==> src/rtl/mem_access_pkg.sv <==
// ============================================================================
// Module   : mem_access_pkg
// Brief    : Shared types and encodings for the memory-stage access unit.
// Revision : 1.0 - initial release
// ============================================================================
`default_nettype none

package mem_access_pkg;

    localparam logic BW_BYTE = 1'b0;
    localparam logic BW_WORD = 1'b1;

    typedef enum logic [0:0] {
        MA_IDLE = 1'b0,
        MA_BUSY = 1'b1
    } ma_state_e;

    typedef struct packed {
        logic        regwrite;
        logic        memtoreg;
        logic [31:0] rdata;
        logic [31:0] alu;
        logic [4:0]  dst;
    } memwb_t;

endpackage

`default_nettype wire

==> src/rtl/mem_lane_align.sv <==
// ============================================================================
// Module   : mem_lane_align
// Brief    : Byte-lane steering for stores/loads plus misalignment detection.
// Revision : 1.0 - initial release
// ============================================================================
`default_nettype none

module mem_lane_align
    import mem_access_pkg::*;
(
    input  logic        access_i,
    input  logic        memwrite_i,
    input  logic        byteword_i,
    input  logic [1:0]  lane_i,
    input  logic [31:0] store_data_i,
    input  logic [31:0] rdata_i,
    output logic [3:0]  be_o,
    output logic [31:0] wdata_o,
    output logic [31:0] rdata_o,
    output logic        misaligned_o
);

    always_comb begin
        be_o = 4'hF;
        if (memwrite_i && (byteword_i == BW_BYTE)) begin
            be_o = 4'b0001 << lane_i;
        end

        // Byte stores replicate into every lane so the memory only needs the enables.
        wdata_o = (byteword_i == BW_BYTE) ? {4{store_data_i[7:0]}} : store_data_i;

        rdata_o = rdata_i;
        if (byteword_i == BW_BYTE) begin
            case (lane_i)
                2'd0:    rdata_o = {24'h0, rdata_i[7:0]};
                2'd1:    rdata_o = {24'h0, rdata_i[15:8]};
                2'd2:    rdata_o = {24'h0, rdata_i[23:16]};
                default: rdata_o = {24'h0, rdata_i[31:24]};
            endcase
        end

        misaligned_o = access_i && (byteword_i == BW_WORD) && (lane_i != 2'b00);
    end

endmodule

`default_nettype wire

==> src/rtl/mem_access.sv <==
// ============================================================================
// Module   : mem_access
// Brief    : MEM-stage req/ack access unit with timeout; owns MEM/WB register.
// Revision : 1.0 - initial release
// ============================================================================
`default_nettype none

module mem_access
    import mem_access_pkg::*;
#(
    parameter int TIMEOUT = 255
) (
    input  logic        clk,
    input  logic        reset,
    input  logic        regwrite,
    input  logic        memtoreg,
    input  logic        memread,
    input  logic        memwrite,
    input  logic        byteword,
    input  logic [31:0] alu_result,
    input  logic [31:0] store_data,
    input  logic [4:0]  dst_reg,
    output logic        mem_req,
    output logic        mem_we,
    output logic [31:0] mem_addr,
    output logic [3:0]  mem_be,
    output logic [31:0] mem_wdata,
    input  logic        mem_ack,
    input  logic [31:0] mem_rdata,
    output logic        stall,
    output logic        wb_regwrite,
    output logic        wb_memtoreg,
    output logic [31:0] wb_rdata,
    output logic [31:0] wb_alu,
    output logic [4:0]  wb_dst,
    output logic        exc_misaligned,
    output logic        mem_err
);

    localparam int             CW         = $clog2(TIMEOUT + 1);
    localparam logic [CW-1:0]  C_CNT_LAST = CW'(TIMEOUT - 1);

    ma_state_e r_state_q;
    logic [CW-1:0] r_cnt_q;
    logic          r_err_q;
    memwb_t        r_wb_q;

    logic        w_access;
    logic        w_mis;
    logic        w_issue;
    logic        w_timeout;
    logic [31:0] w_ld_data;

    assign w_access = memread | memwrite;

    mem_lane_align u_align (
        .access_i     (w_access),
        .memwrite_i   (memwrite),
        .byteword_i   (byteword),
        .lane_i       (alu_result[1:0]),
        .store_data_i (store_data),
        .rdata_i      (mem_rdata),
        .be_o         (mem_be),
        .wdata_o      (mem_wdata),
        .rdata_o      (w_ld_data),
        .misaligned_o (w_mis)
    );

    assign w_issue   = (r_state_q == MA_IDLE) && w_access && !w_mis;
    // Last BUSY cycle without ack; an ack in this same cycle takes priority.
    assign w_timeout = (r_state_q == MA_BUSY) && !mem_ack && (r_cnt_q == C_CNT_LAST);

    assign mem_req        = w_issue || (r_state_q == MA_BUSY);
    assign stall          = w_issue || ((r_state_q == MA_BUSY) && !mem_ack && !w_timeout);
    assign mem_we         = memwrite;
    assign mem_addr       = {alu_result[31:2], 2'b00};
    assign exc_misaligned = (r_state_q == MA_IDLE) && w_mis;

    always_ff @(posedge clk) begin
        if (reset) begin
            r_state_q <= MA_IDLE;
            r_cnt_q   <= '0;
            r_err_q   <= 1'b0;
            r_wb_q    <= '0;
        end else begin
            case (r_state_q)
                MA_IDLE: begin
                    if (!w_access) begin
                        r_wb_q <= '{regwrite: regwrite, memtoreg: memtoreg, rdata: 32'h0,
                                    alu: alu_result, dst: dst_reg};
                    end else if (w_mis) begin
                        r_wb_q <= '{regwrite: 1'b0, memtoreg: 1'b0, rdata: 32'h0,
                                    alu: alu_result, dst: dst_reg};
                    end else begin
                        r_state_q <= MA_BUSY;
                        r_cnt_q   <= '0;
                    end
                end
                MA_BUSY: begin
                    if (mem_ack) begin
                        r_wb_q <= '{regwrite: regwrite & ~memwrite, memtoreg: memtoreg,
                                    rdata: (memread & ~memwrite) ? w_ld_data : 32'h0,
                                    alu: alu_result, dst: dst_reg};
                        r_state_q <= MA_IDLE;
                    end else if (w_timeout) begin
                        r_err_q   <= 1'b1;
                        r_cnt_q   <= r_cnt_q + 1'b1;
                        r_wb_q    <= '{regwrite: 1'b0, memtoreg: 1'b0, rdata: 32'h0,
                                       alu: alu_result, dst: dst_reg};
                        r_state_q <= MA_IDLE;
                    end else begin
                        r_cnt_q <= r_cnt_q + 1'b1;
                    end
                end
                default: r_state_q <= MA_IDLE;
            endcase
        end
    end

    assign wb_regwrite = r_wb_q.regwrite;
    assign wb_memtoreg = r_wb_q.memtoreg;
    assign wb_rdata    = r_wb_q.rdata;
    assign wb_alu      = r_wb_q.alu;
    assign wb_dst      = r_wb_q.dst;
    assign mem_err     = r_err_q;

endmodule

`default_nettype wire
==> config.mk <==
export PLATFORM = asap7
export DESIGN_NAME = mem_access
export DESIGN_NICKNAME = d
export VERILOG_FILES = /design/src/rtl/mem_access_pkg.sv /design/src/rtl/mem_lane_align.sv /design/src/rtl/mem_access.sv
export SDC_FILE = /design/constraint.sdc
export NUM_CORES = 1
export LEC_CHECK = 0
export BUFFER_PORTS_ARGS = -buffer_cell BUFx2_ASAP7_75t_R
export CORE_MARGIN = 3
export CORE_UTILIZATION = 40
export CORNER = BC
export CTS_CLUSTER_DIAMETER = 10
export CTS_CLUSTER_SIZE = 25
export DETAILED_ROUTE_END_ITERATION = 8
export PLACE_DENSITY = 0.79
export SETUP_SLACK_MARGIN = 5.0
export SYNTH_ARGS = -nofsm -noshare
export SYNTH_HDL_FRONTEND = slang
export SYNTH_SLANG_ARGS = --single-unit
==> constraint.sdc <==
# times in ps, capacitances in fF
create_clock -name clk -period 560 [get_ports clk]
set_clock_uncertainty 10 [all_clocks]
set_input_delay 0 -clock clk [delete_from_list [all_inputs] [get_ports clk]]
set_output_delay 0 -clock clk [all_outputs]
set_load 2 [all_outputs]
==> results.md, run 1 <==
Status:
- The run finished with clean final reports.

Worst setup path:
- The worst setup path is of the reg -> out kind.
- STA classifies the critical path endpoint as an output pin.
- Data arrives at the worst endpoint at 314 ps.
- The reg2reg setup slack is 249 ps.
- The startpoint of the most critical register-to-register path is r_state_q$_SDFF_PP0_.
- The slowest cell on the critical path is OA31x2_ASAP7_75t_R.
- The signal on the critical path passes through NOR2x2 > OA31x2 > OR2x6 > BUFx2.
- The highest fanout seen on the critical path is 67.
- STA classifies the critical path startpoint as a flip-flop.
- The delay of the slowest cell on the worst path is 81 ps.
- The worst reg2reg path endpoint is wb_alu[16]$_SDFFE_PP0P_.
- The number of cells on the worst reg-to-reg path is 5.
- The required time at the worst-slack endpoint is around 550 ps.

STA:
- The worst pin sits at a relative slew slack of 46.5%.
- The transition time at the pin with the least slew margin is 171 ps.
- After routing, the total negative slack on setup checks comes to 0 ps.
- The total of endpoints with negative setup slack in the final report is 0.
- The final-report hold violation count is 0.
- Setup repair after global routing left no endpoint under its margin.
- The final worst-path cycle share is roughly 58%.
- Timing would allow up to a little over 3 GHz.
- The max-slew violation count is 0.
- The post-route minimum period is 324 ps.
- The setup slack of the critical path after layout is 236 ps.

Floorplanning:
- From bottom edge to top edge, the die measures 18.2 um.
- The area inside the core boundary is 144 sq um.
- The starting density of the core is 41.2%.
- The die covers roughly 330 sq um.
- The top-level I/O count is 253.
- The placement row count is 44.
- The horizontal die dimension is 18.2 um.

CTS:
- The clock net in this run drives a total of between 80 and 90 sinks.
- The number of buffers created by CTS is 9.
- In this run the clock root is driven by a BUFx4_ASAP7_75t_R.
- The clock latency of the later-clocked register in the worst-skew pair is 48 ps.
- TritonCTS built the clock tree.
- The CTS H-tree depth is 3.
- The largest buffer count on any clock path is 2.
- The number of gates resized after CTS was 0.
- The register clock-pin slew on the reported worst setup and hold paths is 20 ps.

Routing:
- The detailed-routing iteration count for the pre-antenna-repair pass is 4.
- The per-cell routed wire length is 2.61 um.
- The initial detailed-routing violation count is 204.
- The routed layout has ~7000 vias.
- Once detail routing completed, the nets flagged for antenna violations numbered 0.
- The routed design has 2740 um of wire.
- In the routed design, unresolved DRC markers number 0.
- The via density per instance is between 6 and 7.

Yosys:
- After synthesis, the largest family of logic cells by area is compound AO/OA/AOI/OAI gates.
- The synthesized netlist devotes 34.9% of its cell area to compound gates.
- The netlist uses 33 different library cells.
- After synthesis the netlist holds a flip-flop and latch count of around 80.
- The register area share after synthesis is 39.7%.
- The cell area after synthesis is between 50 and 60 sq um.
- Synthesis handed over a netlist of 475 instances.
- Summing the areas of all and, or, nand and nor instances in the mapped netlist gives 7.85% of the synthesized area.
- The adder-cell share of the synthesized area is 0%.
- Of the total synthesized cell area, the portion taken by XOR and XNOR cells is 0.270%.
- Dividing the synthesized area by the synthesized cell count gives 0.125 sq um.
- For this run, the number of Yosys warnings is 1.

GRT:
- The number of global-route vias before repair came to 5872.
- Entering global routing, the biggest net connects 69 pins.
- The combined global-route utilization of all metal layers is approximately 8.4%.
- The total grt overflow is 0.
- The first-pass GRT wire length is 3410 um.

Pwr:
- After layout, the design draws a total of 0.632 mW.
- Summed over all cells, the static leakage comes to slightly below 60 nW.
- Power spread over the standard cell area amounts to 6440 nW/um^2.
- VDD sags by at most 2.75 mV.

Final layout:
- The most common cell after layout, fill and taps aside is BUFx2_ASAP7_75t_R.
- The top cell types in the final layout, fill and taps aside, are BUFx2_ASAP7_75t_R, INVx1_ASAP7_75t_R, DFFHQNx1_ASAP7_75t_R.
- The number of antenna cells inserted is 0.
- The post-route netlist has 66.9% of its cells at a drive strength greater than 1.
- The growth of design area from synthesis to finish is 64.9%.
- At the end of the flow, the number of nets in the layout was 1068.

Worst hold path:
- The class of the tightest hold or removal check is in -> reg.
- The worst hold path passes through 6 cells.
- For hold timing, the worst endpoint is wb_rdata[26]$_SDFFE_PP0P_.
- The startpoint identified for the worst hold timing path is mem_rdata[26].

Placed design:
- Port buffering added 250 buffers.
- At the placement stage, the worst setup path has a slack of 281 ps.
- The detailed-placement wirelength estimate is 1770 um.
- At the end of routability-driven placement, the weighted congestion stood at approximately 0.6.

Flow run:
- The max-cap check violation count is 0.
==> synth_stat cells (all sizes together) <==
cell type  number  area, sq um
AND3            3        0.262
AOI21           3        0.350
AO21           41         3.59
OAI21          40         4.67
OA21           14         1.43
OR3             5        0.437
TIELO           1       0.0437
NOR2            8        0.758
OR5             2        0.233
AOI211          1        0.175
AO221           5        0.729
INV            84         3.69
OA211          40         4.67
AND2           13         1.20
AO211           3        0.700
BUF            77         6.55
NAND2           6        0.525
AND5            1        0.292
AO32           36         4.20
OR2             4        0.437
DFFHQN         81         23.6
OA31            1        0.219
OR4             5        0.525
XNOR2           1        0.160
==> where the power goes <==
group          switching (mW)  leakage (nW)  internal (mW)
logic                  0.0866          43.2          0.103
registers              0.0108          13.2          0.233
clock network          0.0807          2.23          0.117
==> stage by stage <==
stage	cell area [sq um]	hold slack, ps	util [%]	std cells
finish	98.1	0.750	67.9	1052
global route	98.1	-0.570	67.9	1052
CTS	87.3	-39.5	60.5	905
detailed placement	73.7	5.71	51.1	737
global placement	73.7	5.56	51.1	737
floorplan	59.5	-7.38	-	476
==> how the worst max path moves through the flow <==
stage                                 start                 endpoint  slack [ps]  cells past startpoint
detailed placement     r_state_q$_SDFF_PP0_  wb_alu[26]$_SDFFE_PP0P_         281                      4
global placement       r_state_q$_SDFF_PP0_  wb_alu[16]$_SDFFE_PP0P_         283                      4
floorplan           r_cnt_q[4]$_SDFFE_PP0P_   wb_alu[0]$_SDFFE_PP0P_         364                      6
finish                 r_state_q$_SDFF_PP0_                    stall         236                      4
CTS                    r_state_q$_SDFF_PP0_                    stall         247                      4
global route           r_state_q$_SDFF_PP0_                    stall         226                      4
==> what timing repair did <==
action | in CTS | in global routing
endpoints found under the hold margin | 80 | 74
hold buffers | 152 | 147
setup buffers | 0 | 0
==> area by class of cell <==
type                            instances  area [sq um]
Inverter                               84          3.69
Timing Repair Buffer                  549          40.0
Sequential cell                        81          23.6
Clock buffer                           15          2.45
Tie cell                                2        0.0875
Fill cell                             634          46.3
Clock inverter                          1        0.0729
Tap cell                               88          2.57
Multi-Input combinational cell        232          25.5
==> critical path, delay by kind of cell, from the launching register on <==
kind                   cells  cell delay, ps
AOI/OAI and AO/OA          1              81
DFF                        1              56
buffers and inverters      1              26
and+or+nand+nor            2              79
==> flip-flops by register name (all words and copies together), names as in the netlist <==
name	flops
mem_err	1
wb_rdata	32
r_state_q	1
r_cnt_q	8
wb_dst	5
wb_regwrite	1
wb_alu	32
wb_memtoreg	1
==> layer usage <==
metal  global-route usage (%)  share of wire [%]  up-vias  routed length, um
M4                       7.26                 17      196                455
M1                          -                  -     2570                  -
M7                          0                  0        -                  0
M5                       4.71                 11        0                292
M6                          0                  0        0                  0
M3                       15.7                 45      745               1250
M2                       13.9                 27     3533                746
==> logic make-up (layout without fill, tap and decap cells) <==
group	Yosys count	count (layout)
AND/OR/NAND/NOR	47	47
AO/OA/AOI/OAI	184	184
buffers and inverters	161	649
flip-flops	81	81
other	1	2
XOR/XNOR	1	1
(Power assumes the default switching activity.)
==> run 2, diff against run 1 <==
--- a/config.mk
+++ b/config.mk
@@ -5,6 +5,7 @@
 export SDC_FILE = /design/constraint.sdc
 export NUM_CORES = 1
 export LEC_CHECK = 0
+export ABC_AREA = 1
 export BUFFER_PORTS_ARGS = -buffer_cell BUFx2_ASAP7_75t_R
 export CORE_MARGIN = 3
 export CORE_UTILIZATION = 40
@@ -12,7 +13,7 @@
 export CTS_CLUSTER_DIAMETER = 10
 export CTS_CLUSTER_SIZE = 25
 export DETAILED_ROUTE_END_ITERATION = 8
-export PLACE_DENSITY = 0.79
+export PLACE_DENSITY = 0.8
 export SETUP_SLACK_MARGIN = 5.0
 export SYNTH_ARGS = -nofsm -noshare
 export SYNTH_HDL_FRONTEND = slang
==> constraint.sdc (replaced) <==
# times in ps, capacitances in fF
create_clock -name clk -period 275 [get_ports clk]
set_clock_uncertainty 10 [all_clocks]
set_input_delay 0 -clock clk [delete_from_list [all_inputs] [get_ports clk]]
set_output_delay 0 -clock clk [all_outputs]
set_load 2 [all_outputs]
==> run 2 against run 1 <==
Non-clock buffer count is 9 higher. Synthesized cell count grew 26%. Sequential share of layout area down 2.7 points. Hold slack improved by 0.50 ps. Clock power up 120%. Global-route usage shrank 0.47 points. Setup slack worse by 220 ps. Count of clock-buffer cells in the layout down 2. First-iteration DRC count fell by 46%. Critical path depth grew 1. Combinational power is 130% higher. Register-to-register slack got worse by 220 ps. Largest cell class unchanged.
==> results.md, run 2 <==
Status:
- The run finished with clean final reports.

Pwr:
- The internal power component is 0.956 mW (+110%).
- The worst vdd rail ir drop is 4.80 mV (+74%).
- The relative contribution of combinational cells to total power is 32.2% (+2.1 points).
- The leakage dissipation is 68.8 nW (+17%).
- The relative contribution of sequential cells to total power is 35.8% (-2.8 points).
- The switching part of the total power is 30.2% (+2.1 points).
- The net load switching power is 0.415 mW (+130%).
- The power density over the cells is 12400 nW/um^2 (+93%).
- The power consumption is 1.37 mW (+120%).
- The share of power burned in the clock network came to 32.1% (+0.8 points).

Placed design:
- The quantity of I/O buffers inserted on ports is 250 (unchanged).
- The detailed-placement wirelength estimate is 1870 um (+5.3%).
- The instance area at placement is 85.6 sq um (+16%).
- The weighted congestion reported at the end of routability-driven placement was 0.556 (-5.7%).

Floorplanning:
- The top-level I/O count is 253 (unchanged).
- The die span in y is 19.2 um (+5.3%).
- The horizontal die dimension is 19.2 um (+5.3%).
- The placement row count was 47 (+6.8%).
- The area inside the core boundary is 167 sq um (+15%).
- The die outline area is 367 sq um (+11%).
- The starting density of the core was 41.6% (+0.41 points).

Yosys:
- The area fraction of the dominant cell type after synthesis was 34.1% (-5.6 points).
- The mean post-synth cell area is 0.116 sq um (-7.5%).
- The flop and latch count out of synthesis is 81 (unchanged).
- After synthesis, the most frequently instantiated cells are INVx1_ASAP7_75t_R, DFFHQNx1_ASAP7_75t_R, OAI21x1_ASAP7_75t_R.
- The synthesis warning total is 1 (unchanged).
- The most frequent cell after synthesis is INVx1_ASAP7_75t_R.
- The number of library cell types mapped by synthesis was 28 (-15%).
- The register area share after synthesis is 34.1% (-5.6 points).
- In the post-synthesis netlist, the biggest area contributors are DFFHQNx1_ASAP7_75t_R, OAI21x1_ASAP7_75t_R, NOR2x1_ASAP7_75t_R, NAND2x1_ASAP7_75t_R, BUFx2_ASAP7_75t_R.
- DFFHQNx1_ASAP7_75t_R takes more of the synthesized area than any other cell.
- The gate count of the mapped netlist is 598 (+26%).
- The cell area after synthesis came to 69.3 sq um (+17%).
- The share of synthesized registers carrying an async set or reset came to 0% (unchanged).
- For this run, the leading register cell type out of synthesis is DFFHQNx1_ASAP7_75t_R.

STA:
- Setup repair after global routing left no endpoint under its margin.
- The worst slew slack as a fraction of its limit is 47.1% (+0.58 points).
- In the finished design, the share of the clock period the worst path needs comes to just over 90%.
- The worst hold slack after final layout is 1.25 ps (+0.502 ps).
- The total of endpoints with negative setup slack in the final report came to 0 (unchanged).
- The final-report hold violation count is 0 (unchanged).
- The maximum clock rate is just under 4 GHz.
- The transition time at the pin with the least slew margin was 169 ps (-1.84 ps).
- The post-route minimum period is 257 ps.
- The max-slew violation count is 0 (unchanged).
- The final total negative setup slack came to 0 ps (unchanged).

Routing:
- The initial detailed-routing violation count was 110 (-46%).
- The per-cell routed wire length is 2.19 um (-16%).
- The detailed-routing iteration count for the pre-antenna-repair pass is 3 (-1).
- The post-detailed-route DRC marker count is 0 (unchanged).
- The via density per instance is 5.81 (-13%).
- The via count of the routed design came to 6953 (-1.3%).
- The number of nets still failing antenna checks after routing was 0 (unchanged).
- The final wirelength is 2620 um (-4.6%).

Final layout:
- The footprint of the multi-input gates came to 35.3 sq um (+38%).
- The layout net count is 1206 (+13%).
- Leaving out fill and tap cells, the most frequent cells in the layout are BUFx2_ASAP7_75t_R, INVx1_ASAP7_75t_R, DFFHQNx1_ASAP7_75t_R.
- The library cell used most frequently in the layout, excluding fill and tap cells, is BUFx2_ASAP7_75t_R.
- The share of cells above drive strength 1 was 57.6% (-9.3 points).
- The number of filler instances in the final layout is 778 (+23%).
- The number of antenna cells inserted is 0 (unchanged).
- The sequential cell area is 23.6 sq um (unchanged).
- Relative to the synthesized area, the layout overhead comes to 59.5%.
- The post-layout instance area was 110 sq um (+13%).

CTS:
- The CTS H-tree depth is 3 (unchanged).
- The register clock-pin slew on the reported worst setup and hold paths is 22 ps (+2 ps).
- The largest buffer count on any clock path is 2 (unchanged).
- The clock sink total came to 81 (unchanged).
- The clock tree from TritonCTS is built.
- The post-CTS setup-driven buffer insertion count is 0 (unchanged).
- The number of buffers created by CTS came to 9 (unchanged).
- The number of cells upsized or downsized after cts is 0 (unchanged).
- The clock latency of the later-clocked register in the worst-skew pair is 49 ps (about the same).
- In this run the clock root is driven by a BUFx4_ASAP7_75t_R.

Worst setup path:
- The arrival time at the worst endpoint is 247 ps (-67 ps).
- The slowest cell on the critical path is DFFHQNx1_ASAP7_75t_R.
- STA classifies the critical path endpoint as an output pin.
- The highest fanout seen on the critical path is 29 (-57%).
- The reg2reg setup slack is 27 ps (-222 ps).
- The critical path goes through NOR2x1 > OAI21x1 > NAND2x2 > BUFx6f > BUFx2.
- The critical path class is reg -> out.
- The delay of the slowest cell on the worst path is 59 ps (-22 ps).
- The worst setup path is launched from a flip-flop.
- The required time at the worst-slack endpoint came to 265 ps (-285 ps).

Flow run:
- The max-cap check violation count was 0 (unchanged).

GRT:
- The maximum number of pins on one net before global-route repair is 47 (-32%).
- The combined global-route utilization of all metal layers was 7.93% (-0.47 points).
- The total grt overflow is 0 (unchanged).
- The first-pass GRT wire length is 3570 um (+4.7%).
- The number of global-route vias before repair is 6199 (+5.6%).

Worst hold path:
- The tightest min-delay check is of the in -> reg type.
-- run 2: cells by family after synthesis --
group,Yosys count,synth area share [%]
XOR/XNOR,1,0.232
AO/OA/AOI/OAI,142,22.9
other,1,0.0632
AND/OR/NAND/NOR,198,27.7
buffers and inverters,175,14.9
flip-flops,81,34.1
-- run 2: worst paths after layout --
check,startpoint,endpoint,cells past startpoint
setup / recovery,r_state_q$_SDFF_PP0_,stall,5
hold / removal,reset,r_cnt_q[6]$_SDFFE_PP0P_,5
setup reg to reg,r_state_q$_SDFF_PP0_,wb_alu[12]$_SDFFE_PP0P_,8
hold reg to reg,wb_rdata[0]$_SDFFE_PP0P_,wb_rdata[0]$_SDFFE_PP0P_,1
-- run 2: power groups by stage --
stage | clock (mW) | combinational [mW] | sequential, mW
floorplan | 0 | 0.234 | 0.504
global placement | 0 | 0.336 | 0.507
detailed placement | 0 | 0.338 | 0.507
CTS | 0.444 | 0.407 | 0.490
global route | 0.457 | 0.460 | 0.492
finish | 0.439 | 0.441 | 0.491
-- run 2: cell type report --
class | count | share of cell area, %
tie cells | 2 | 0.0792
inverters | 104 | 4.29
clock buffers | 13 | 2.23
well taps | 94 | 2.48
clock inverters | 3 | 0.488
flip-flops and latches | 81 | 21.4
multi-input cells | 341 | 31.9
repair buffers | 558 | 37.1
-- run 2: layer usage --
layer | vias up | wire length (um) | GRT usage [%]
M7 | - | 0 | 0
M6 | 0 | 0 | 0
M2 | 3500 | 827 | 14.5
M5 | 0 | 290 | 5.58
M3 | 490 | 1130 | 14.1
M4 | 164 | 363 | 5.08
M1 | 2799 | - | -
-- run 2: metrics by stage --
| step | std cells | setup WS, ps | util [%] |
|---|---|---|---|
| after global placement | 880 | 60.0 | 51.4 |
| final | 1196 | 17.8 | 66.3 |
| after detailed placement | 880 | 56.3 | 51.4 |
| after global routing | 1196 | 8.15 | 66.3 |
| after CTS | 1076 | 18.0 | 61.1 |
| after floorplan | 599 | 83.3 | - |
-- run 2: worst max-delay path: cells and delay by family (launching register included) --
kind                   cells  cell delay [ps]
buffers and inverters      2               51
and+or+nand+nor            2               59
AOI/OAI and AO/OA          1               21
DFF                        1               59
-- run 2: repair_timing --
action | in CTS | in global routing
endpoints found under the hold margin | 80 | 44
hold buffers | 180 | 120
endpoints found under the setup margin | 0 | 0
